This run uses the ASAP7 PDK with modified .lib files. The gates' delay, capacitance and power values were changed, so the results differ from those of the original ASAP7. The other PDK files (.lef, .gds, wire RC) are unchanged.

--- src/rtl/packet_stream_arbiter.sv ---
// Packet-granular round-robin arbiter: merges N Avalon-ST sinks onto one registered source.
// Each forwarded beat carries its source index on the channel field.
module packet_stream_arbiter #(
  parameter int unsigned N_INPUTS      = 4,
  parameter int unsigned AST_DWIDTH    = 64,
  parameter int unsigned EMPTY_WIDTH   = $clog2(AST_DWIDTH/8),
  parameter int unsigned CHANNEL_WIDTH = $clog2(N_INPUTS)
) (
  input  logic                              clk_i,
  input  logic                              rst_n_i,
  input  logic [N_INPUTS*AST_DWIDTH-1:0]    sink_data_i,
  input  logic [N_INPUTS-1:0]               sink_valid_i,
  input  logic [N_INPUTS-1:0]               sink_startofpacket_i,
  input  logic [N_INPUTS-1:0]               sink_endofpacket_i,
  input  logic [N_INPUTS*EMPTY_WIDTH-1:0]   sink_empty_i,
  output logic [N_INPUTS-1:0]               sink_ready_o,
  output logic [AST_DWIDTH-1:0]             src_data_o,
  output logic                              src_valid_o,
  output logic                              src_startofpacket_o,
  output logic                              src_endofpacket_o,
  output logic [EMPTY_WIDTH-1:0]            src_empty_o,
  output logic [CHANNEL_WIDTH-1:0]          src_channel_o,
  input  logic                              src_ready_i,
  output logic [15:0]                       drop_cnt_o
);

  localparam int unsigned CNT_WIDTH = 16;
  localparam int unsigned POP_WIDTH = $clog2(N_INPUTS + 1);

  typedef enum logic {IDLE, LOCKED} state_e;

  typedef struct packed {
    logic                     sop;
    logic                     eop;
    logic [EMPTY_WIDTH-1:0]   empty;
    logic [CHANNEL_WIDTH-1:0] channel;
    logic [AST_DWIDTH-1:0]    data;
  } beat_t;

  state_e                   state_q, state_d;
  logic [CHANNEL_WIDTH-1:0] grant_q, grant_d;
  logic [CHANNEL_WIDTH-1:0] last_grant_q, last_grant_d;
  logic [CNT_WIDTH-1:0]     drop_cnt_q, drop_cnt_d;
  logic                     valid_q, valid_d;
  beat_t                    beat_q, beat_d;

  logic                     can_load_c;
  logic                     accept_c;
  logic [N_INPUTS-1:0]      req_c;
  logic [N_INPUTS-1:0]      drop_c;
  logic [N_INPUTS-1:0]      ready_c;
  logic [POP_WIDTH-1:0]     drop_pop_c;
  logic [CNT_WIDTH:0]       drop_sum_c;
  logic                     rr_found_c;
  logic [CHANNEL_WIDTH-1:0] rr_idx_c;
  logic [CHANNEL_WIDTH-1:0] rr_k_c;

  logic [AST_DWIDTH-1:0]    data_arr  [N_INPUTS];
  logic [EMPTY_WIDTH-1:0]   empty_arr [N_INPUTS];

  for (genvar g = 0; g < N_INPUTS; g++) begin : g_unpack
    assign data_arr[g]  = sink_data_i[g*AST_DWIDTH +: AST_DWIDTH];
    assign empty_arr[g] = sink_empty_i[g*EMPTY_WIDTH +: EMPTY_WIDTH];
  end

  assign can_load_c = !valid_q | src_ready_i;
  assign req_c      = sink_valid_i & sink_startofpacket_i;
  assign drop_c     = sink_valid_i & ~sink_startofpacket_i;

  // Round-robin search for the first sop requester after the last packet owner.
  always_comb begin
    rr_found_c = 1'b0;
    rr_idx_c   = '0;
    rr_k_c     = '0;
    for (int unsigned i = 1; i <= N_INPUTS; i++) begin
      rr_k_c = CHANNEL_WIDTH'((32'(last_grant_q) + i) % N_INPUTS);
      if (!rr_found_c && req_c[rr_k_c]) begin
        rr_found_c = 1'b1;
        rr_idx_c   = rr_k_c;
      end
    end
  end

  always_comb begin
    drop_pop_c = '0;
    for (int unsigned i = 0; i < N_INPUTS; i++) begin
      drop_pop_c = drop_pop_c + POP_WIDTH'(drop_c[i]);
    end
    drop_sum_c = (CNT_WIDTH+1)'(drop_cnt_q) + (CNT_WIDTH+1)'(drop_pop_c);
  end

  // Next-state, ready and output-register load logic.
  always_comb begin
    state_d      = state_q;
    grant_d      = grant_q;
    last_grant_d = last_grant_q;
    drop_cnt_d   = drop_cnt_q;
    valid_d      = valid_q;
    beat_d       = beat_q;
    ready_c      = '0;
    accept_c     = 1'b0;

    case (state_q)
      IDLE: begin
        ready_c    = drop_c;
        drop_cnt_d = drop_sum_c[CNT_WIDTH] ? {CNT_WIDTH{1'b1}} : drop_sum_c[CNT_WIDTH-1:0];
        if (rr_found_c) begin
          grant_d = rr_idx_c;
          state_d = LOCKED;
        end
      end
      LOCKED: begin
        ready_c[grant_q] = can_load_c;
        accept_c         = sink_valid_i[grant_q] & can_load_c;
        if (accept_c && sink_endofpacket_i[grant_q]) begin
          last_grant_d = grant_q;
          state_d      = IDLE;
        end
      end
      default: state_d = IDLE;
    endcase

    if (accept_c) begin
      valid_d        = 1'b1;
      beat_d.sop     = sink_startofpacket_i[grant_q];
      beat_d.eop     = sink_endofpacket_i[grant_q];
      beat_d.empty   = empty_arr[grant_q];
      beat_d.channel = grant_q;
      beat_d.data    = data_arr[grant_q];
    end else if (src_ready_i) begin
      valid_d = 1'b0;
    end
  end

  always_ff @(posedge clk_i or negedge rst_n_i) begin
    if (!rst_n_i) begin
      state_q      <= IDLE;
      grant_q      <= '0;
      last_grant_q <= CHANNEL_WIDTH'(N_INPUTS - 1);
      drop_cnt_q   <= '0;
      valid_q      <= 1'b0;
      beat_q       <= '0;
    end else begin
      state_q      <= state_d;
      grant_q      <= grant_d;
      last_grant_q <= last_grant_d;
      drop_cnt_q   <= drop_cnt_d;
      valid_q      <= valid_d;
      beat_q       <= beat_d;
    end
  end

  // Ready is combinational from can_load; held low while reset is asserted.
  assign sink_ready_o        = rst_n_i ? ready_c : '0;
  assign src_valid_o         = valid_q;
  assign src_data_o          = beat_q.data;
  assign src_startofpacket_o = beat_q.sop;
  assign src_endofpacket_o   = beat_q.eop;
  assign src_empty_o         = beat_q.empty;
  assign src_channel_o       = beat_q.channel;
  assign drop_cnt_o          = drop_cnt_q;

endmodule
--- config.mk ---
export PLATFORM = asap7
export DESIGN_NAME = packet_stream_arbiter
export DESIGN_NICKNAME = d
export VERILOG_FILES = /design/src/rtl/packet_stream_arbiter.sv
export SDC_FILE = /design/constraint.sdc
export NUM_CORES = 1
export LEC_CHECK = 0
export ABC_AREA = 1
export ABC_CLOCK_PERIOD_IN_PS = 611
export BC_NLDM_LIB_FILES = /design/modified/asap7sc7p5t_AO_RVT_FF_nldm_211120.lib /design/modified/asap7sc7p5t_INVBUF_RVT_FF_nldm_220122.lib /design/modified/asap7sc7p5t_OA_RVT_FF_nldm_211120.lib /design/modified/asap7sc7p5t_SIMPLE_RVT_FF_nldm_211120.lib /design/modified/asap7sc7p5t_SEQ_RVT_FF_nldm_220123.lib
export BUFFER_PORTS_ARGS = -buffer_cell BUFx2_ASAP7_75t_R
export CAP_MARGIN = 25
export CORE_ASPECT_RATIO = 1.4
export CORE_UTILIZATION = 27
export CORNER = BC
export DETAILED_ROUTE_END_ITERATION = 10
export SLEW_MARGIN = 15
export SYNTH_ARGS = -nofsm -noshare
export SYNTH_HDL_FRONTEND = slang
export SYNTH_SLANG_ARGS = --single-unit
--- constraint.sdc ---
# times in ps, capacitances in fF
create_clock -name clk_i -period 611 [get_ports clk_i]
set_clock_uncertainty 5 [all_clocks]
set_input_delay 91.65 -clock clk_i [delete_from_list [all_inputs] [get_ports clk_i]]
set_output_delay 91.65 -clock clk_i [all_outputs]
set_load 2 [all_outputs]
--- asap7_excerpts/config.mk ---
# Excerpt of asap7/config.mk
# The design's config.mk overrides what is set with ?=.
export DONT_USE_CELLS          = *x1p*_ASAP7* *xp*_ASAP7*
export DONT_USE_CELLS          += SDF* ICG*
export IO_PLACER_H             ?= M4
export IO_PLACER_V             ?= M5
export MIN_ROUTING_LAYER       ?= M2
export MIN_CLK_ROUTING_LAYER   ?= M4
export MAX_ROUTING_LAYER       ?= M7
--- asap7_excerpts/tech.lef ---
# Excerpt of asap7/lef/asap7_tech_1x_201209.lef
LAYER M2
  TYPE ROUTING ;
  DIRECTION HORIZONTAL ;
  WIDTH 0.018 ;
  PITCH 0.045 0.036 ;
END M2
LAYER M3
  TYPE ROUTING ;
  DIRECTION VERTICAL ;
  PITCH 0.036 ;
  WIDTH 0.018 ;
END M3
LAYER M4
  TYPE ROUTING ;
  DIRECTION HORIZONTAL ;
  PITCH 0.048 ;
  WIDTH 0.024 ;
END M4
LAYER M5
  TYPE ROUTING ;
  DIRECTION VERTICAL ;
  PITCH 0.048 ;
  WIDTH 0.024 ;
END M5
LAYER M6
  TYPE ROUTING ;
  DIRECTION HORIZONTAL ;
  PITCH 0.064 ;
  WIDTH 0.032 ;
END M6
LAYER M7
  TYPE ROUTING ;
  DIRECTION VERTICAL ;
  PITCH 0.064 ;
  WIDTH 0.032 ;
  TYPE ROUTING ;
  DIRECTION VERTICAL ;
END M7
# Excerpt of asap7/lef/asap7sc7p5t_28_R_1x_220121a.lef
SITE asap7sc7p5t
  CLASS CORE ;
  SIZE 0.054 BY 0.270 ;
END asap7sc7p5t
--- asap7_excerpts/setRC.tcl ---
# Excerpt of asap7/setRC.tcl
# Resistance in kohm and capacitance in fF, per um of wire. Final timing uses extracted values instead.
set_layer_rc -layer M2 -resistance 4.62311E-02 -capacitance 1.84542E-01
set_layer_rc -layer M3 -resistance 3.63251E-02 -capacitance 1.53955E-01
set_layer_rc -layer M4 -resistance 2.03083E-02 -capacitance 1.89434E-01
set_layer_rc -layer M5 -resistance 1.93005E-02 -capacitance 1.71593E-01
set_layer_rc -layer M6 -resistance 1.18619E-02 -capacitance 1.76146E-01
set_layer_rc -layer M7 -resistance 1.25311E-02 -capacitance 1.47030E-01
set_wire_rc -signal -resistance 3.23151E-02 -capacitance 1.73323E-01
set_wire_rc -clock -resistance 5.13971E-02 -capacitance 1.44549E-01
--- asap7_excerpts/modified/cells.lib ---
/* modified .lib (not the original values) */
/* Excerpt of the modified library that the flow read. Cells: for some kinds of gate, the type with
   the most instances after synthesis of run 1. Some cells of the worst setup path after synthesis
   of run 1 are included. Delay tables are given for some arcs of that path, cut to the rows and
   columns near its slews and loads. Of an arc's conditions, only those that set its delay on the
   path are kept. Further tables are examples, with their first few index points only. Units and
   nominal conditions, the same in each file, are given once. Other cells, attributes and tables are
   omitted. */
/* /design/modified/asap7sc7p5t_AO_RVT_FF_nldm_211120.lib (modified) */
library (asap7sc7p5t_AO_RVT_FF_nldm_211120) {
  delay_model : table_lookup;
  capacitive_load_unit (1,ff);
  leakage_power_unit : "1pW";
  time_unit : "1ps";
  voltage_unit : "1V";
  nom_voltage : 0.77;
  lu_table_template (delay_template_7x7_x1) {
    variable_1 : input_net_transition;
    variable_2 : total_output_net_capacitance;
  }
  power_lut_template (power_template_7x7_x1) {
    variable_1 : input_transition_time;
    variable_2 : total_output_net_capacitance;
  }
  cell (AO22x1_ASAP7_75t_R) {
    area : 0.13122;
    leakage_power () {
      value : 99.1911;
    }
    pin (Y) {
      direction : output;
      function : "(A1 * A2) + (B1 * B2)";
      timing () {
        related_pin : "A1";
        timing_sense : positive_unate;
        timing_type : combinational;
        cell_rise (delay_template_7x7_x1) {
          index_1 ("5, 10");
          index_2 ("0.72, 1.44");
          values ( \
            "21.1566, 24.5397", \
            "22.4675, 25.8462" \
          );
        }
      }
      internal_power () {
        related_pin : "B2";
        when : "(!A1 * !A2 * B1)";
        rise_power (power_template_7x7_x1) {
          index_1 ("5, 10");
          index_2 ("0.72, 1.44");
          values ( \
            "0.15579, 0.16216", \
            "0.150504, 0.156503" \
          );
        }
      }
    }
    pin (A1) {
      direction : input;
      capacitance : 0.415121;
    }
    pin (A2) {
      direction : input;
      capacitance : 0.451093;
    }
    pin (B1) {
      direction : input;
      capacitance : 0.439486;
    }
    pin (B2) {
      direction : input;
      capacitance : 0.466129;
    }
  }
}
/* /design/modified/asap7sc7p5t_INVBUF_RVT_FF_nldm_220122.lib (modified) */
library (asap7sc7p5t_INVBUF_RVT_FF_nldm_211120) {
  lu_table_template (delay_template_7x7_x1) {
    variable_1 : input_net_transition;
    variable_2 : total_output_net_capacitance;
  }
  cell (BUFx2_ASAP7_75t_R) {
    area : 0.0729;
    leakage_power () {
      value : 134.817;
    }
    pin (Y) {
      direction : output;
      function : "A";
      timing () {
        related_pin : "A";
        timing_sense : positive_unate;
        timing_type : combinational;
        cell_fall (delay_template_7x7_x1) {
          index_1 ("5, 10");
          index_2 ("5.76, 11.52");
          values ( \
            "23.111, 31.372", \
            "25.0272, 33.2857" \
          );
        }
      }
    }
    pin (A) {
      direction : input;
      capacitance : 0.582812;
    }
  }
  cell (INVx1_ASAP7_75t_R) {
    area : 0.04374;
    leakage_power () {
      value : 83.8236;
    }
    pin (Y) {
      direction : output;
      function : "!A";
      timing () {
        related_pin : "A";
        timing_sense : negative_unate;
        timing_type : combinational;
        cell_fall (delay_template_7x7_x1) {
          index_1 ("20, 40");
          index_2 ("1.44, 2.88, 5.76");
          values ( \
            "11.6842, 16.5127, 24.4366", \
            "14.9692, 21.4984, 31.3374" \
          );
        }
      }
    }
    pin (A) {
      direction : input;
      capacitance : 1.03925;
    }
  }
}
/* /design/modified/asap7sc7p5t_OA_RVT_FF_nldm_211120.lib (modified) */
library (asap7sc7p5t_OA_RVT_FF_nldm_211120) {
  lu_table_template (delay_template_7x7_x1) {
    variable_1 : input_net_transition;
    variable_2 : total_output_net_capacitance;
  }
  cell (OAI21x1_ASAP7_75t_R) {
    area : 0.11664;
    leakage_power () {
      value : 239.01;
    }
    pin (Y) {
      direction : output;
      function : "(!A1 * !A2) + (!B)";
      timing () {
        related_pin : "A1";
        timing_sense : negative_unate;
        timing_type : combinational;
        cell_rise (delay_template_7x7_x1) {
          index_1 ("5, 10, 20");
          index_2 ("0.72, 1.44");
          values ( \
            "9.37764, 11.7342", \
            "11.2293, 13.5489", \
            "14.3195, 17.1886" \
          );
        }
      }
    }
    pin (A1) {
      direction : input;
      capacitance : 1.4127;
    }
    pin (A2) {
      direction : input;
      capacitance : 1.22997;
    }
    pin (B) {
      direction : input;
      capacitance : 1.57193;
    }
  }
}
/* /design/modified/asap7sc7p5t_SIMPLE_RVT_FF_nldm_211120.lib (modified) */
library (asap7sc7p5t_SIMPLE_RVT_FF_nldm_250407) {
  lu_table_template (delay_template_7x7) {
    variable_1 : input_net_transition;
    variable_2 : total_output_net_capacitance;
  }
  power_lut_template (power_template_7x7) {
    variable_1 : input_transition_time;
    variable_2 : total_output_net_capacitance;
  }
  cell (AND2x2_ASAP7_75t_R) {
    area : 0.08748;
    cell_leakage_power : 171.812;
    leakage_power () {
      value : 171.812;
    }
    pin (Y) {
      direction : output;
      function : "(A * B)";
      timing () {
        related_pin : "A";
        timing_sense : positive_unate;
        timing_type : combinational;
        cell_rise (delay_template_7x7) {
          index_1 ("10, 20");
          index_2 ("1.44, 2.88");
          values ( \
            "18.6096, 21.5939", \
            "20.6877, 23.6878" \
          );
        }
      }
    }
    pin (A) {
      direction : input;
      capacitance : 0.695598;
    }
    pin (B) {
      direction : input;
      capacitance : 0.709724;
    }
  }
  cell (FAx1_ASAP7_75t_R) {
    area : 0.20412;
    cell_leakage_power : 338.852;
    leakage_power () {
      value : 338.852;
    }
    pin (CON) {
      direction : output;
      function : "(!A * !B) + (!A * !CI) + (!B * !CI)";
      timing () {
        related_pin : "B";
        timing_sense : negative_unate;
        timing_type : combinational;
        when : "(!A * CI)";
        cell_rise (delay_template_7x7) {
          index_1 ("20, 40");
          index_2 ("1.44, 2.88, 5.76");
          values ( \
            "22.6936, 30.1319, 44.7087", \
            "28.5131, 36.2514, 50.8796" \
          );
        }
      }
    }
    pin (SN) {
      direction : output;
      function : "(A * B * !CI) + (A * !B * CI) + (!A * B * CI) + (!A * !B * !CI)";
    }
    pin (A) {
      direction : input;
      capacitance : 3.14665;
    }
    pin (B) {
      direction : input;
      capacitance : 3.45265;
    }
    pin (CI) {
      direction : input;
      capacitance : 2.54299;
    }
  }
  cell (NAND2x1_ASAP7_75t_R) {
    area : 0.08748;
    cell_leakage_power : 186.208;
    leakage_power () {
      value : 186.208;
    }
    pin (Y) {
      direction : output;
      function : "(!A) + (!B)";
      timing () {
        related_pin : "A";
        timing_sense : negative_unate;
        timing_type : combinational;
        cell_rise (delay_template_7x7) {
          index_1 ("40, 80");
          index_2 ("0.72, 1.44");
          values ( \
            "16.8224, 19.9641", \
            "23.0796, 27.2005" \
          );
        }
      }
    }
    pin (A) {
      direction : input;
      capacitance : 1.39188;
    }
    pin (B) {
      direction : input;
      capacitance : 1.39391;
    }
  }
  cell (NOR2x1_ASAP7_75t_R) {
    area : 0.08748;
    cell_leakage_power : 107.801;
    leakage_power () {
      value : 107.801;
    }
    pin (Y) {
      direction : output;
      function : "(!A * !B)";
      timing () {
        related_pin : "A";
        timing_sense : negative_unate;
        timing_type : combinational;
        cell_rise (delay_template_7x7) {
          index_1 ("10, 20, 40");
          index_2 ("0.72, 1.44, 2.88, 5.76");
          values ( \
            "9.71692, 12.0835, 16.5916, 25.4873", \
            "11.6231, 14.4448, 19.4539, 28.4328", \
            "14.1848, 17.6567, 23.6496, 33.8724" \
          );
        }
      }
      internal_power () {
        related_pin : "B";
        rise_power (power_template_7x7) {
          index_1 ("5, 10, 20");
          index_2 ("0.72, 1.44, 2.88");
          values ( \
            "0.798404, 0.816856, 0.831695", \
            "0.77789, 0.793192, 0.813357", \
            "0.774265, 0.782029, 0.794889" \
          );
        }
      }
    }
    pin (A) {
      direction : input;
      capacitance : 1.39448;
    }
    pin (B) {
      direction : input;
      capacitance : 1.41336;
    }
  }
  cell (OR4x1_ASAP7_75t_R) {
    area : 0.10206;
    cell_leakage_power : 147.507;
    leakage_power () {
      value : 147.507;
    }
    pin (Y) {
      direction : output;
      function : "(A) + (B) + (C) + (D)";
      timing () {
        related_pin : "A";
        timing_sense : positive_unate;
        timing_type : combinational;
        cell_fall (delay_template_7x7) {
          index_1 ("10, 20, 40");
          index_2 ("2.88, 5.76");
          values ( \
            "31.2364, 39.3932", \
            "34.0029, 42.1663", \
            "39.2176, 47.4732" \
          );
        }
      }
    }
    pin (A) {
      direction : input;
      capacitance : 0.893425;
    }
    pin (B) {
      direction : input;
      capacitance : 0.834557;
    }
    pin (C) {
      direction : input;
      capacitance : 0.832774;
    }
    pin (D) {
      direction : input;
      capacitance : 0.857402;
    }
  }
  cell (TIEHIx1_ASAP7_75t_R) {
    area : 0.04374;
    cell_leakage_power : 1.85942;
    leakage_power () {
      value : 1.85942;
    }
    pin (H) {
      direction : output;
      function : "1";
    }
  }
  cell (XOR2x2_ASAP7_75t_R) {
    area : 0.16038;
    cell_leakage_power : 257.084;
    leakage_power () {
      value : 257.084;
    }
    pin (Y) {
      direction : output;
      function : "(A * !B) + (!A * B)";
      timing () {
        related_pin : "A";
        timing_sense : non_unate;
        timing_type : combinational;
        cell_rise (delay_template_7x7) {
          index_1 ("5, 10, 20");
          index_2 ("1.44, 2.88, 5.76");
          values ( \
            "26.9915, 30.0124, 35.1547", \
            "28.7061, 31.7317, 36.873", \
            "31.6879, 34.7161, 39.8606" \
          );
        }
      }
    }
    pin (A) {
      direction : input;
      capacitance : 1.09541;
    }
    pin (B) {
      direction : input;
      capacitance : 1.18991;
    }
  }
}
/* /design/modified/asap7sc7p5t_SEQ_RVT_FF_nldm_220123.lib (modified) */
library (asap7sc7p5t_SEQ_RVT_FF_nldm_220123) {
  lu_table_template (delay_template_7x7) {
    variable_1 : input_net_transition;
    variable_2 : total_output_net_capacitance;
  }
  power_lut_template (passive_power_template_7x1) {
    variable_1 : input_transition_time;
  }
  cell (DFFASRHQNx1_ASAP7_75t_R) {
    area : 0.37908;
    leakage_power () {
      value : 455.704;
    }
    pin (QN) {
      direction : output;
      function : "IQN";
      timing () {
        related_pin : "CLK";
        timing_sense : non_unate;
        timing_type : rising_edge;
        cell_rise (delay_template_7x7) {
          index_1 ("5, 10, 20");
          index_2 ("0.72, 1.44, 2.88");
          values ( \
            "52.4603, 57.4756, 65.7537", \
            "54.6118, 59.6414, 67.9234", \
            "58.4569, 63.4871, 71.7684" \
          );
        }
      }
    }
    pin (CLK) {
      direction : input;
      capacitance : 0.588688;
      internal_power () {
        when : "(!D * !RESETN * !SETN * !QN)";
        rise_power (passive_power_template_7x1) {
          index_1 ("5, 10");
          values ( \
            "0.56196, 0.553829" \
          );
        }
      }
    }
    pin (D) {
      direction : input;
      capacitance : 0.729412;
    }
    pin (RESETN) {
      direction : input;
      capacitance : 0.939404;
    }
    pin (SETN) {
      direction : input;
      capacitance : 1.36242;
    }
    ff (IQN,IQNN) {
      clear : "!SETN";
      clocked_on : "CLK";
      next_state : "!D";
      preset : "!RESETN";
    }
  }
}
# results with the modified .lib
== Word-level counts from Yosys, hierarchy flattened ==
Index checks and enable logic that the tools add are counted.
Operators by class
  add/sub/neg operators: 8
  order comparisons: 7
  multiplexer cells: 39
  bitwise logic cells: 8
  reductions and logical operators: 12
Operator list (number)
  $bmux 64 s2: 1
  $mux 64: 2
  $add 16x3->17: 1
  $mux 1: 17
  $mux 16: 1
  $lt 2x3->1 const B: 5
  $bmux 1 s2: 7
  $and 4x4->4: 3
  $mux 2: 4
  $pmux 4 s2: 1
  $bmux 3 s2: 1
  $mux 3: 2
  $logic_and 1x1->1: 5
  $add 2x1->2 const B: 2
  $add 2x2->2 const B: 2
  $logic_not 1->1: 4
  $mux 4: 1
  $not 4->4: 1
  $reduce_and 2->1: 2
  $add 2x1->3: 1
  $add 3x1->3: 1
  $ge 3x3->1 const B: 1
  $not 2->3: 1
  $add 1x1->2: 1
  other kinds (7): 7
Storage, ports and cells
  register bits after elaboration: 93
  bits of input ports: 283
  output and inout bits: 92
  logic and storage cells: 84

== Depth between registers and ports, before layout ==
Gate-level depths: netlist of run 1.
  depth in word-level cells: 15
  gate-level depth with buffers: 13

== Worst setup path after synthesis of run 1 ==
Ideal clock, no wire load.
  path kind: input to register
  from: input sink_valid_i[2]
  to: register drop_cnt_q[5], in the netlist drop_cnt_o[5]
  library setup time: 22.3 ps
  data arrival time: 442.4 ps
  setup slack: 141.3 ps
  stages: 13
  path buffers: 1
  cells stage by stage: BUFx2 > INVx1 > NOR2x1 > FAx1 > FAx1 > INVx1 > FAx1 > NAND2x1 > OR4x1 > NOR2x1 > AND2x2 > NAND2x1 > NAND2x1
Between the ends
  longest elaborated chain between the ends: 5
Ends and longest elaborated chain
  start: declaration: line 12  | input logic [N_INPUTS-1:0] sink_valid_i,
  $and 4x4->4: line 68  | assign drop_c = sink_valid_i & ~sink_startofpacket_i;
  $add 2x1->3: line 87  | drop_pop_c = drop_pop_c + POP_WIDTH'(drop_c[i]);
  $add 3x1->3: line 87
  $add 16x3->17: line 89  | drop_sum_c = (CNT_WIDTH+1)'(drop_cnt_q) + (CNT_WIDTH+1)'(drop_pop_c);
  $mux 16: line 106  | drop_cnt_d = drop_sum_c[CNT_WIDTH] ? {CNT_WIDTH{1'b1}} : drop_sum_c[CNT_WIDTH-1:0];
  end signal: assignment: line 147  | drop_cnt_q <= drop_cnt_d;
  end: declaration: line 43  | logic [CNT_WIDTH-1:0] drop_cnt_q, drop_cnt_d;
No other way between the ends.
A chain may end at the register's enable or synchronous reset.

== Worst setup path in the final report of run 1 ==
  from: register grant_q[1]
  to: output sink_ready_o[1]
Between the ends
  longest elaborated chain between the ends: 7
  elaborated cells on any way between the ends: 8
  those cells by class: order compare (2); mux (4); bitwise (1); reduce/logical (1)
Ends and longest elaborated chain
  start: declaration: line 41  | logic [CHANNEL_WIDTH-1:0] grant_q, grant_d;
  start signal: assignment: line 145  | grant_q <= grant_d;
  $lt 2x3->1 (not written as such) / $ge 2x1->1 (equally long branches): line 113  | ready_c[grant_q] = can_load_c;
  $logic_and 1x1->1 (not written as such): line 113
  $mux 1 (not written as such): line 113
  $demux 1 s2 (*): line 113
  $and 4x4->4 (no line) (*)
  $pmux 4 s2 (*): line 103  | case (state_q)
  $mux 4 (*): line 154  | assign sink_ready_o = rst_n_i ? ready_c : '0;
  end: declaration: line 16  | output logic [N_INPUTS-1:0] sink_ready_o,
Every way passes the cells marked *; elsewhere a longest branch is shown, timed or not.

== The excerpt's cells in the synthesized netlist of run 1 ==
Cells by type
  AO22x1: number 107, area 14.041 µm²
  INVx1: number 103, area 4.505 µm²
  DFFASRHQNx1: number 93, area 35.254 µm²
  NOR2x1: number 90, area 7.873 µm²
  NAND2x1: number 80, area 6.998 µm²
  OAI21x1: number 46, area 5.365 µm²
  BUFx2: number 39, area 2.843 µm²
  OR4x1: number 11, area 1.123 µm²
  AND2x2: number 10, area 0.875 µm²
  XOR2x2: number 6, area 0.962 µm²
  FAx1: number 3, area 0.612 µm²
  TIEHIx1: number 1, area 0.044 µm²
  types not in the excerpt (19): number 133, area 17.671 µm²
  total: number 722, area 98.167 µm²

== Cell delays on the worst setup path before layout of run 1 ==
Ideal clock, no wire load.
Start of the path
  path kind: input to register
  input arrival: 91.6 ps
Arcs
  BUFx2: timing arc A->Y, transitions fall->fall, input transition 0.0 ps, load capacitance 7.17 fF, arc delay 23.2 ps
  INVx1: timing arc A->Y, transitions fall->rise, input transition 24.6 ps, load capacitance 1.41 fF, arc delay 14.2 ps
  NOR2x1: timing arc B->Y, transitions rise->fall, input transition 17.1 ps, load capacitance 3.89 fF, arc delay 20.6 ps
  FAx1: timing arc B->CON, transitions fall->rise, input transition 32.2 ps, load capacitance 5.58 fF, arc delay 47.5 ps
  FAx1: timing arc CON->SN, transitions rise->fall, input transition 77.9 ps, load capacitance 2.54 fF, arc delay 28.2 ps
  FAx1: timing arc CI->CON, transitions fall->rise, input transition 45.1 ps, load capacitance 1.04 fF, arc delay 25.6 ps
  INVx1: timing arc A->Y, transitions rise->fall, input transition 35.6 ps, load capacitance 4.64 fF, arc delay 26.2 ps
  FAx1: timing arc CI->CON, transitions fall->rise, input transition 34.0 ps, load capacitance 2.19 fF, arc delay 29.5 ps
  NAND2x1: timing arc B->Y, transitions rise->fall, input transition 48.8 ps, load capacitance 1.99 fF, arc delay 15.2 ps
  OR4x1: timing arc A->Y, transitions fall->fall, input transition 20.6 ps, load capacitance 3.64 fF, arc delay 36.3 ps
  NOR2x1: timing arc A->Y, transitions fall->rise, input transition 25.6 ps, load capacitance 1.71 fF, arc delay 16.3 ps
  AND2x2: timing arc A->Y, transitions rise->rise, input transition 19.5 ps, load capacitance 2.62 fF, arc delay 23.0 ps
  NAND2x1: timing arc B->Y, transitions rise->fall, input transition 14.3 ps, load capacitance 9.71 fF, arc delay 26.7 ps
  NAND2x1: timing arc A->Y, transitions fall->rise, input transition 48.3 ps, load capacitance 0.73 fF, arc delay 18.2 ps
At the end point
  data arrival time: 442.4 ps
  data required time: 583.7 ps
  setup slack: 141.3 ps

# results with the modified .lib
==> results.json, run 1 <==
{
  "fin_area_sq_um": 133,
  "period_needed_ps": 484,
  "arrival_ps": 387,
  "start_kind": "register",
  "synthCells": 722,
  "rr_startpoint": "drop_cnt_o[0]",
  "syn_area_sq_um": 98.2,
  "synth_most_common_cell": "AO22x1",
  "ys_seq_area_share_pct": 35.9,
  "syn_to_final_growth_pct": 35.5,
  "m3RoutedLength_um": 1370,
  "layout.area.seq_sq_um": 35.3,
  "hold_viol": 0,
  "vdd_ir_drop_max_mv": 7.00,
  "power.share.clock_pct": 9.8,
  "routedWlPerCell_um": 2.30,
  "tightest_slew_ps": 238,
  "ios": 375,
  "slew_viol_final": 0,
  "r2r_setup_slack_ps": 191,
  "synthFlopType": "DFFASRHQNx1",
  "grt_pass1_vias": 8430,
  "final_antenna_net_count": 0,
  "cp_cell_sequence": "INVx3 -> NOR2x2 -> BUFx3 -> AO32x1 -> AND2x2 -> BUFx2",
  "end_kind": "output pin",
  "r2r-end": "drop_cnt_o[5]",
  "vias": 8598,
  "crit_path_top_delay_cell": "DFFASRHQNx1",
  "ys_top_cells_by_area": "DFFASRHQNx1 36%, AO22x1 14%, NOR2x1 8.0%",
  "clk_latency_ps": 53,
  "cts.path.max_buffers": 2,
  "async_reset_ff_share_pct": 100,
  "wl_m4_um": 314,
  "cts_buffers": 9,
  "synth_top_area_cell": "DFFASRHQNx1",
  "cp_slowest_stage_delay_ps": 111,
  "drive_above_1_share_pct": 37.1,
  "num_rows": 83,
  "yosysTopAreaCellShare_pct": 35.9,
  "start_util_pct": 27.3,
  "dp_cells": 1306,
  "cts_tree": "done",
  "dieArea_sq_um": 445,
  "instances_no_fill": 1321,
  "cts.sinks": 93,
  "postCtsResizedCells": 0,
  "drt-m2-wl_um": 1040,
  "synth.cells.most_frequent": "107 x AO22x1, 103 x INVx1, 93 x DFFASRHQNx1, 90 x NOR2x1, 80 x NAND2x1",
  "cts.clk_slew.worst_paths_ps": 18,
  "multi_input_area_sq_um": 53.0,
  "gp_congestion": 0.584,
  "p_leak_nw": 119,
  "core_sq_um": 359,
  "cp.required_ps": 514,
  "switchingPower_mw": 0.884,
  "grt_pass1_wl_um": 4520,
  "routed_via_density": 6.51,
  "num_antenna_cells": 0,
  "p_comb_share_pct": 59.0,
  "firstDrtPassIters": 4,
  "status": "finished, final reports clean",
  "dieHeight_um": 24.6,
  "drv_cap": 0,
  "wirelength_um": 3030,
  "critical_path_class": "reg2out",
  "ys_seq_elements": 93,
  "fmax_ghz": 2.07,
  "syn_area_per_cell_sq_um": 0.136,
  "drt_iter0_markers": 146,
  "cts_hold_buf": 0,
  "fillers": 1834,
  "dp_hpwl_um": 2400,
  "io_buffers": 374,
  "crit_fanout": 70,
  "clockRootBuffer": "BUFx8",
  "rsz0062_at_grt": "no",
  "grt_use_total_pct": 8.14,
  "gr-total-overflow": 0,
  "final_util_pct": 37.0,
  "power_density_nw_per_um2": 16800,
  "nets": 1438,
  "total_power_mw": 2.24,
  "drc": 0,
  "htree_levels": 3,
  "placed_area_sq_um": 130,
  "fin_crit_sh_pct": 79.2,
  "die-width_um": 18.1,
  "pwr-share-seq_pct": 31.2,
  "slew_headroom_pct": 25.6,
  "postCtsSetupRepairBufs": 0,
  "min_path_type": "in2async",
  "yosysWarnings": 1,
  "r2r_cells": 11,
  "setup_viol": 0,
  "intPower_mw": 1.35,
  "switching_share_pct": 39.5,
  "fin_setup_tns_ps": 0,
  "grt_max_degree": 71,
  "yosysUniqueCellTypes": 31
}
==> layout make-up <==
cell class | count | share of cell area [%]
Multi-Input combinational cell | 466 | 39.8
Tie cell | 93 | 3.06
Timing Repair Buffer | 383 | 21.6
Sequential cell | 93 | 26.5
Clock buffer | 12 | 1.75
Inverter | 106 | 3.54
Clock inverter | 2 | 0.110
Tap cell | 166 | 3.64
==> flip-flops by register name, summed over array words and instances, names as in the netlist <==
| register | cells |
|---|---|
| src_valid_o | 1 |
| last_grant_q | 2 |
| src_data_o | 64 |
| drop_cnt_o | 16 |
| src_channel_o | 2 |
| src_startofpacket_o | 1 |
| src_empty_o | 3 |
| state_q | 1 |
| grant_q | 2 |
| src_endofpacket_o | 1 |
==> layer usage <==
metal | GRT usage (%) | share of wire, %
M7 | 0 | 0
M6 | 0 | 0
M5 | 5.11 | 9.8
M3 | 15.5 | 45
M2 | 16.6 | 34
M4 | 2.99 | 10
==> metrics by stage <==
step / hold slack, ps / setup WS (ps)
4_1_cts: 38.0 / 123
6_report: 34.1 / 127
5_1_grt: 32.0 / 112
3_5_place_dp: 49.3 / 115
3_3_place_gp: 49.0 / 117
2_1_floorplan: 47.5 / 141
==> layout by cell type (no fill, tap or decap), types with 3 or more instances in the layout <==
cell type	n
NAND2x1	80
BUFx16f	3
NAND3x1	8
AND3x1	4
FAx1	3
BUFx8	9
AOI21x1	7
DFFASRHQNx1	93
BUFx2	373
AOI221x1	31
XOR2x2	6
NOR2x1	90
INVx1	103
AO22x1	107
NOR2x2	4
AND2x2	10
BUFx3	7
OR4x1	11
AO21x1	43
OAI21x1	46
TIEHIx1	93
OA21x2	5
AO32x1	4
==> logic make-up after synthesis <==
family	synth area share (%)
AOI/OAI and AO/OA	32.2
xor gates and xnor gates	1.31
adders and majority gates	0.624
buffers and inverters	10.1
DFF	35.9
other	0.0446
and+or+nand+nor	19.8
==> how the worst max path moves through the flow <==
stage               cells past startpoint              end            start
finish                                  6  sink_ready_o[1]       grant_q[1]
global route                            6  sink_ready_o[1]       grant_q[1]
CTS                                     6  sink_ready_o[1]       grant_q[1]
detailed placement                     13    drop_cnt_o[5]  sink_valid_i[2]
global placement                       13    drop_cnt_o[5]  sink_valid_i[2]
floorplan                              13    drop_cnt_o[5]  sink_valid_i[2]
==> power groups by stage <==
stage	logic [mW]	clock network, mW	registers [mW]
2_1_floorplan	1.12	0	0.676
3_3_place_gp	1.31	0	0.709
3_5_place_dp	1.32	0	0.709
4_1_cts	1.32	0.226	0.698
5_1_grt	1.38	0.232	0.703
6_report	1.32	0.220	0.697
==> critical path: cells and delay by family (launching register included) <==
| family | cells | cell delay [ps] |
|---|---|---|
| buf+inv | 3 | 119 |
| flops | 1 | 111 |
| compound gates | 1 | 63 |
| simple gates | 2 | 35 |
(Power assumes the default switching activity.)
==> run 2: changes to the inputs <==
--- a/config.mk
+++ b/config.mk
@@ -6,7 +6,7 @@
 export NUM_CORES = 1
 export LEC_CHECK = 0
 export ABC_AREA = 1
-export ABC_CLOCK_PERIOD_IN_PS = 611
+export ABC_CLOCK_PERIOD_IN_PS = 470
 export BC_NLDM_LIB_FILES = /design/modified/asap7sc7p5t_AO_RVT_FF_nldm_211120.lib /design/modified/asap7sc7p5t_INVBUF_RVT_FF_nldm_220122.lib /design/modified/asap7sc7p5t_OA_RVT_FF_nldm_211120.lib /design/modified/asap7sc7p5t_SIMPLE_RVT_FF_nldm_211120.lib /design/modified/asap7sc7p5t_SEQ_RVT_FF_nldm_220123.lib
 export BUFFER_PORTS_ARGS = -buffer_cell BUFx2_ASAP7_75t_R
 export CAP_MARGIN = 25
==> constraint.sdc (replaced) <==
# times in ps, capacitances in fF
create_clock -name clk_i -period 470 [get_ports clk_i]
set_clock_uncertainty 5 [all_clocks]
set_input_delay 70.5 -clock clk_i [delete_from_list [all_inputs] [get_ports clk_i]]
set_output_delay 70.5 -clock clk_i [all_outputs]
set_load 2 [all_outputs]
# results with the modified .lib
==> run 2 against run 1 <==
Net effect: final area increased by 0.44%; sequential power grew 28%; flip-flop and latch count stayed put; critical path depth did not move; cell count increased by 1.1%; total power up 29%; combinational power grew 30%; routed wire length up 1.6%; sequential share of layout area decreased by 0.12 points; global-route usage rose by 0.13 points; die area unchanged.
==> results.json, run 2 (synthesized netlist as in run 1, its figures left out) <==
{
  "status": "finished, final reports clean",
  "gp_congestion": 0.588,
  "r2r_cells": 11,
  "cts.clk_slew.worst_paths_ps": 19,
  "clockRootBuffer": "BUFx8",
  "core_sq_um": 359,
  "fin_setup_tns_ps": 0,
  "htree_levels": 3,
  "routed_via_density": 6.49,
  "drc": 0,
  "fin_crit_sh_pct": 91.3,
  "tightest_slew_ps": 198,
  "min_path_type": "in2async",
  "cts_hold_buf": 1,
  "critPathTopFamily": "flip-flops",
  "r2r_setup_slack_ps": 52,
  "start_util_pct": 27.3,
  "final_cell_mix": "374 x BUFx2, 107 x AO22x1, 103 x INVx1, 93 x DFFASRHQNx1, 93 x TIEHIx1",
  "dp_cells": 1319,
  "cts_buffers": 9,
  "nets": 1451,
  "crit_path_top_delay_cell": "DFFASRHQNx1",
  "power_density_nw_per_um2": 21500,
  "grt_max_degree": 71,
  "critical_path_class": "reg2out",
  "fmax_ghz": 2.33,
  "routedWlPerCell_um": 2.30,
  "dieArea_sq_um": 445,
  "whs_ps": 13.7,
  "firstDrtPassIters": 2,
  "hold_viol": 0,
  "cp_cell_sequence": "INVx3 -> NOR2x2 -> BUFx6f -> AO32x1 -> AND2x2 -> BUFx2",
  "intPower_mw": 1.72,
  "end_kind": "output pin",
  "drt_iter0_markers": 115,
  "die-width_um": 18.1,
  "layout_commonest_cell": "BUFx2",
  "postCtsResizedCells": 0,
  "vdd_ir_drop_max_mv": 8.00,
  "cp_slowest_stage_delay_ps": 113,
  "pwr-share-seq_pct": 31.1,
  "p_leak_nw": 120,
  "final_antenna_net_count": 0,
  "dieHeight_um": 24.6,
  "drv_cap": 0,
  "ios": 375,
  "r2r-end": "drop_cnt_o[5]",
  "start_kind": "register",
  "crit_fanout": 70,
  "switchingPower_mw": 1.16,
  "cp.required_ps": 395,
  "p_comb_share_pct": 59.9,
  "instances_no_fill": 1336,
  "switching_share_pct": 40.4,
  "setup_viol": 0,
  "io_buffers": 374,
  "postCtsSetupRepairBufs": 0,
  "wirelength_um": 3080,
  "vias": 8671,
  "cts.path.max_buffers": 2,
  "grt_pass1_vias": 8539,
  "cp.buffers_inverters": 3,
  "syn_to_final_growth_pct": 36.1,
  "cts.sinks": 93,
  "dp_hpwl_um": 2440,
  "num_antenna_cells": 0,
  "power.share.clock_pct": 9.0,
  "cts_tree": "done",
  "slew_headroom_pct": 38.0,
  "grt_pass1_wl_um": 4580,
  "arrival_ps": 354,
  "drive_above_1_share_pct": 37.9,
  "grt_use_total_pct": 8.28,
  "slew_viol_final": 0,
  "largest_reg_flops": 64,
  "num_rows": 83,
  "period_needed_ps": 429,
  "rsz0062_at_grt": "no",
  "rr_startpoint": "drop_cnt_o[0]",
  "gr-total-overflow": 0,
  "clk_latency_ps": 53
}
## run 2: power groups by stage
stage | Sequential [mW] | Combinational, mW | Clock, mW
after global routing | 0.901 | 1.81 | 0.275
after global placement | 0.909 | 1.73 | 0
after detailed placement | 0.909 | 1.74 | 0
after floorplan | 0.879 | 1.46 | 0
final | 0.895 | 1.72 | 0.260
after CTS | 0.895 | 1.74 | 0.266
## run 2: layout make-up
type                    count  area (sq um)
inverters                 106          4.71
tie cells                  93          4.07
clock inverters             4         0.321
multi-input cells         466          53.0
well taps                 166          4.84
flip-flops and latches     93          35.3
fillers                  1862           226
clock buffers              12          1.91
repair buffers            396          29.5
## run 2: routing by layer
metal  vias up  track usage [%]  routed length (um)
M1        3252                -                   -
M2        4548             16.9                1080
M3         583             15.6                1380
M4         288             2.93                 293
M5           0             5.44                 324
M6           0                0                   0
M7           -                0                   0
## run 2: worst max-delay path by stage
| stage | from | to | slack (ps) | cells after the start |
|---|---|---|---|---|
| after global routing | grant_q[1] | sink_ready_o[1] | 32 | 6 |
| final | grant_q[1] | sink_ready_o[1] | 41 | 6 |
| after floorplan | sink_valid_i[2] | drop_cnt_o[5] | 21 | 13 |
| after CTS | grant_q[1] | sink_ready_o[1] | 39 | 6 |
| after global placement | sink_valid_i[2] | drop_cnt_o[5] | 17 | 13 |
| after detailed placement | sink_valid_i[2] | drop_cnt_o[5] | 14 | 13 |
## run 2: worst register-to-register path, stage by stage (launching register included)
cell and delay [ps]:
DFFASRHQNx1 67, INVx1 23, FAx1 75, FAx1 28
INVx1 27, FAx1 33, NAND2x1 16, OR4x1 38
NOR2x1 18, AND2x2 24, NAND2x1 28, NAND2x1 21
## run 2: metrics by stage
stage	instance area, sq um	total power [mW]	utilization (%)	setup slack [ps]
floorplan	102	2.33	-	21.5
finish	134	2.88	37.2	40.7
global placement	131	2.64	36.5	16.5
CTS	134	2.90	37.2	39.3
global route	134	2.99	37.2	31.8
detailed placement	131	2.65	36.5	13.6
==> run 3: changes to the inputs <==
--- a/config.mk
+++ b/config.mk
@@ -6,7 +6,7 @@
 export NUM_CORES = 1
 export LEC_CHECK = 0
 export ABC_AREA = 1
-export ABC_CLOCK_PERIOD_IN_PS = 470
+export ABC_CLOCK_PERIOD_IN_PS = 360
 export BC_NLDM_LIB_FILES = /design/modified/asap7sc7p5t_AO_RVT_FF_nldm_211120.lib /design/modified/asap7sc7p5t_INVBUF_RVT_FF_nldm_220122.lib /design/modified/asap7sc7p5t_OA_RVT_FF_nldm_211120.lib /design/modified/asap7sc7p5t_SIMPLE_RVT_FF_nldm_211120.lib /design/modified/asap7sc7p5t_SEQ_RVT_FF_nldm_220123.lib
 export BUFFER_PORTS_ARGS = -buffer_cell BUFx2_ASAP7_75t_R
 export CAP_MARGIN = 25
@@ -14,6 +14,7 @@
 export CORE_UTILIZATION = 27
 export CORNER = BC
 export DETAILED_ROUTE_END_ITERATION = 10
+export SETUP_SLACK_MARGIN = 50.0
 export SLEW_MARGIN = 15
 export SYNTH_ARGS = -nofsm -noshare
 export SYNTH_HDL_FRONTEND = slang
==> constraint.sdc (replaced) <==
# times in ps, capacitances in fF
create_clock -name clk_i -period 360 [get_ports clk_i]
set_clock_uncertainty 5 [all_clocks]
set_input_delay 54 -clock clk_i [delete_from_list [all_inputs] [get_ports clk_i]]
set_output_delay 54 -clock clk_i [all_outputs]
set_load 2 [all_outputs]
# results with the modified .lib
==> run 3 against run 2 <==
Net effect: the flow now finishes with violations (setup timing); cell count is 3.0% higher; first-iteration DRC count increased by 10%; utilization grew 1.6 points; die area did not move; sequential share of layout area down 1.1 points; global-route usage is 0.058 points higher; clock power increased by 36%; flip-flop and latch count unchanged; combinational power up 42%; total power up 37%; worst setup slack lost 63 ps; routed wire length rose by 1.9%; critical endpoint is now drop_cnt_o[3]; largest cell class unchanged.
==> results.json, run 3 (synthesized netlist as in run 1, its figures left out) <==
{
  "status": "finished, violations left",
  "drive_above_1_share_pct": 41.9,
  "setup_slack_ps": -22.1,
  "firstDrtPassIters": 4,
  "tightest_slew_ps": 177,
  "vias": 8875,
  "vdd_ir_drop_max_mv": 9.73,
  "grt_max_degree": 70,
  "num_rows": 83,
  "min_path_type": "in2reg",
  "pwr-share-seq_pct": 29.1,
  "dp_slack_ps": -58.1,
  "wirelength_um": 3140,
  "violations": "setup timing",
  "p_leak_nw": 130,
  "power.share.clock_pct": 9.0,
  "ios": 375,
  "gr-total-overflow": 0,
  "dieArea_sq_um": 445,
  "drc": 0,
  "critical_path_class": "reg2reg",
  "slew_viol_final": 0,
  "fmax_ghz": 2.62,
  "cts.path.max_buffers": 2,
  "crit_fanout": 7,
  "start_util_pct": 27.3,
  "cts.sinks": 93,
  "cts.clk_slew.worst_paths_ps": 20,
  "htree_levels": 3,
  "io_buffers": 374,
  "cp.required_ps": 392,
  "placed_area_sq_um": 133,
  "fin_crit_sh_pct": 106,
  "slew_headroom_pct": 44.6,
  "fin_area_sq_um": 139,
  "drv_cap": 0,
  "fin_setup_tns_ps": -251,
  "drt_iter0_markers": 127,
  "arrival_ps": 414,
  "core_sq_um": 359,
  "clk_latency_ps": 53,
  "grt_use_total_pct": 8.33,
  "hold_viol": 0,
  "fillers": 1827,
  "end_kind": "register",
  "p_comb_share_pct": 61.9,
  "multi_input_area_sq_um": 53.6,
  "dieHeight_um": 24.6,
  "routedWlPerCell_um": 2.28,
  "final_cell_mix": "372 x BUFx2, 102 x INVx1, 93 x DFFASRHQNx1, 93 x TIEHIx1",
  "setup_viol": 16,
  "layout_commonest_cell": "BUFx2",
  "grt_pass1_wl_um": 4640,
  "gp_congestion": 0.588,
  "die-width_um": 18.1,
  "power_density_nw_per_um2": 28300,
  "routed_via_density": 6.45,
  "intPower_mw": 2.39,
  "syn_to_final_growth_pct": 41.9,
  "switchingPower_mw": 1.56,
  "num_antenna_cells": 0,
  "cts_tree": "done",
  "grt_pass1_vias": 8481,
  "clockRootBuffer": "BUFx8",
  "period_needed_ps": 382,
  "cts_buffers": 9,
  "largest_reg_flops": 64,
  "layout.area.seq_sq_um": 35.3,
  "switching_share_pct": 39.6,
  "dp_hpwl_um": 2410,
  "nets": 1491,
  "start_kind": "register",
  "rsz0062_at_grt": "yes",
  "final_antenna_net_count": 0
}
[run 3: cell types whose count changed in the layout (fill, tap and decap cells not counted), moves of 2 or more]
| cell | before | now |
|---|---|---|
| AO22x1 | 107 | 89 |
| AO22x2 | 0 | 18 |
| BUFx10 | 0 | 2 |
| BUFx12f | 0 | 3 |
| BUFx16f | 0 | 2 |
| BUFx2 | 374 | 372 |
| BUFx3 | 16 | 45 |
| BUFx6f | 6 | 9 |
| BUFx8 | 9 | 11 |
| INVx2 | 1 | 3 |
| INVx3 | 4 | 2 |
| INVx4 | 2 | 5 |
[run 3: through the flow]
step	cells	utilization (%)	hold WS [ps]	power, mW
floorplan	814	-	12.4	3.05
global placement	1336	37.0	50.9	3.45
detailed placement	1336	37.0	48.8	3.46
CTS	1372	38.5	8.69	3.92
global route	1376	38.8	4.69	4.09
finish	1376	38.8	11.0	3.95
[run 3: layer usage]
metal  global-route usage, %  wire length, um
M2                      16.7             1040
M3                      16.3             1460
M4                      3.17              327
M5                      4.88              304
M6                         0                0
M7                         0                3
[run 3: worst max-delay path, cell delays in order (launching register included)]
cell and delay, ps:
DFFASRHQNx1 67, INVx1 21, FAx1 67, FAx1 29, INVx1 25, FAx1 29
NAND2x1 13, OR4x1 32, NOR2x1 15, AND2x2 25, NAND2x2 18, NAND2x1 15
[run 3: path summary, 6_finish.rpt]
check	startpoint	depth (start not counted)	slack (ps)	endpoint
max in group asynchronous	rst_n_i	2	255	last_grant_q[0]
min in group asynchronous	rst_n_i	2	17	src_endofpacket_o
worst min-delay path	sink_data_i[160]	3	11	src_data_o[32]
worst max-delay path	drop_cnt_o[0]	11	-22	drop_cnt_o[3]
worst min register to register	drop_cnt_o[15]	1	50	drop_cnt_o[15]
worst max register to register	drop_cnt_o[0]	11	-22	drop_cnt_o[3]
[run 3: cell type report]
type | instances | share of cell area [%]
multi-input cells | 466 | 38.5
flip-flops and latches | 93 | 25.3
repair buffers | 436 | 24.7
well taps | 166 | 3.47
inverters | 106 | 3.42
tie cells | 93 | 2.92
clock buffers | 10 | 1.36
clock inverters | 6 | 0.324
[run 3: what timing repair did]
action                                  CTS  global route
gates cloned                              3             0
pin swaps                                22            16
gates resized for setup                  18            27
hold buffers                              1             0
setup buffers                            16             4
endpoints found under the setup margin   93            65
hold endpoints to repair                  1             0
[run 3: power groups by stage]
stage	sequential (mW)	clock, mW	combinational (mW)
6_report	1.15	0.354	2.45
3_5_place_dp	1.17	0	2.29
4_1_cts	1.15	0.363	2.41
5_1_grt	1.15	0.375	2.56
2_1_floorplan	1.15	0	1.90
3_3_place_gp	1.17	0	2.28
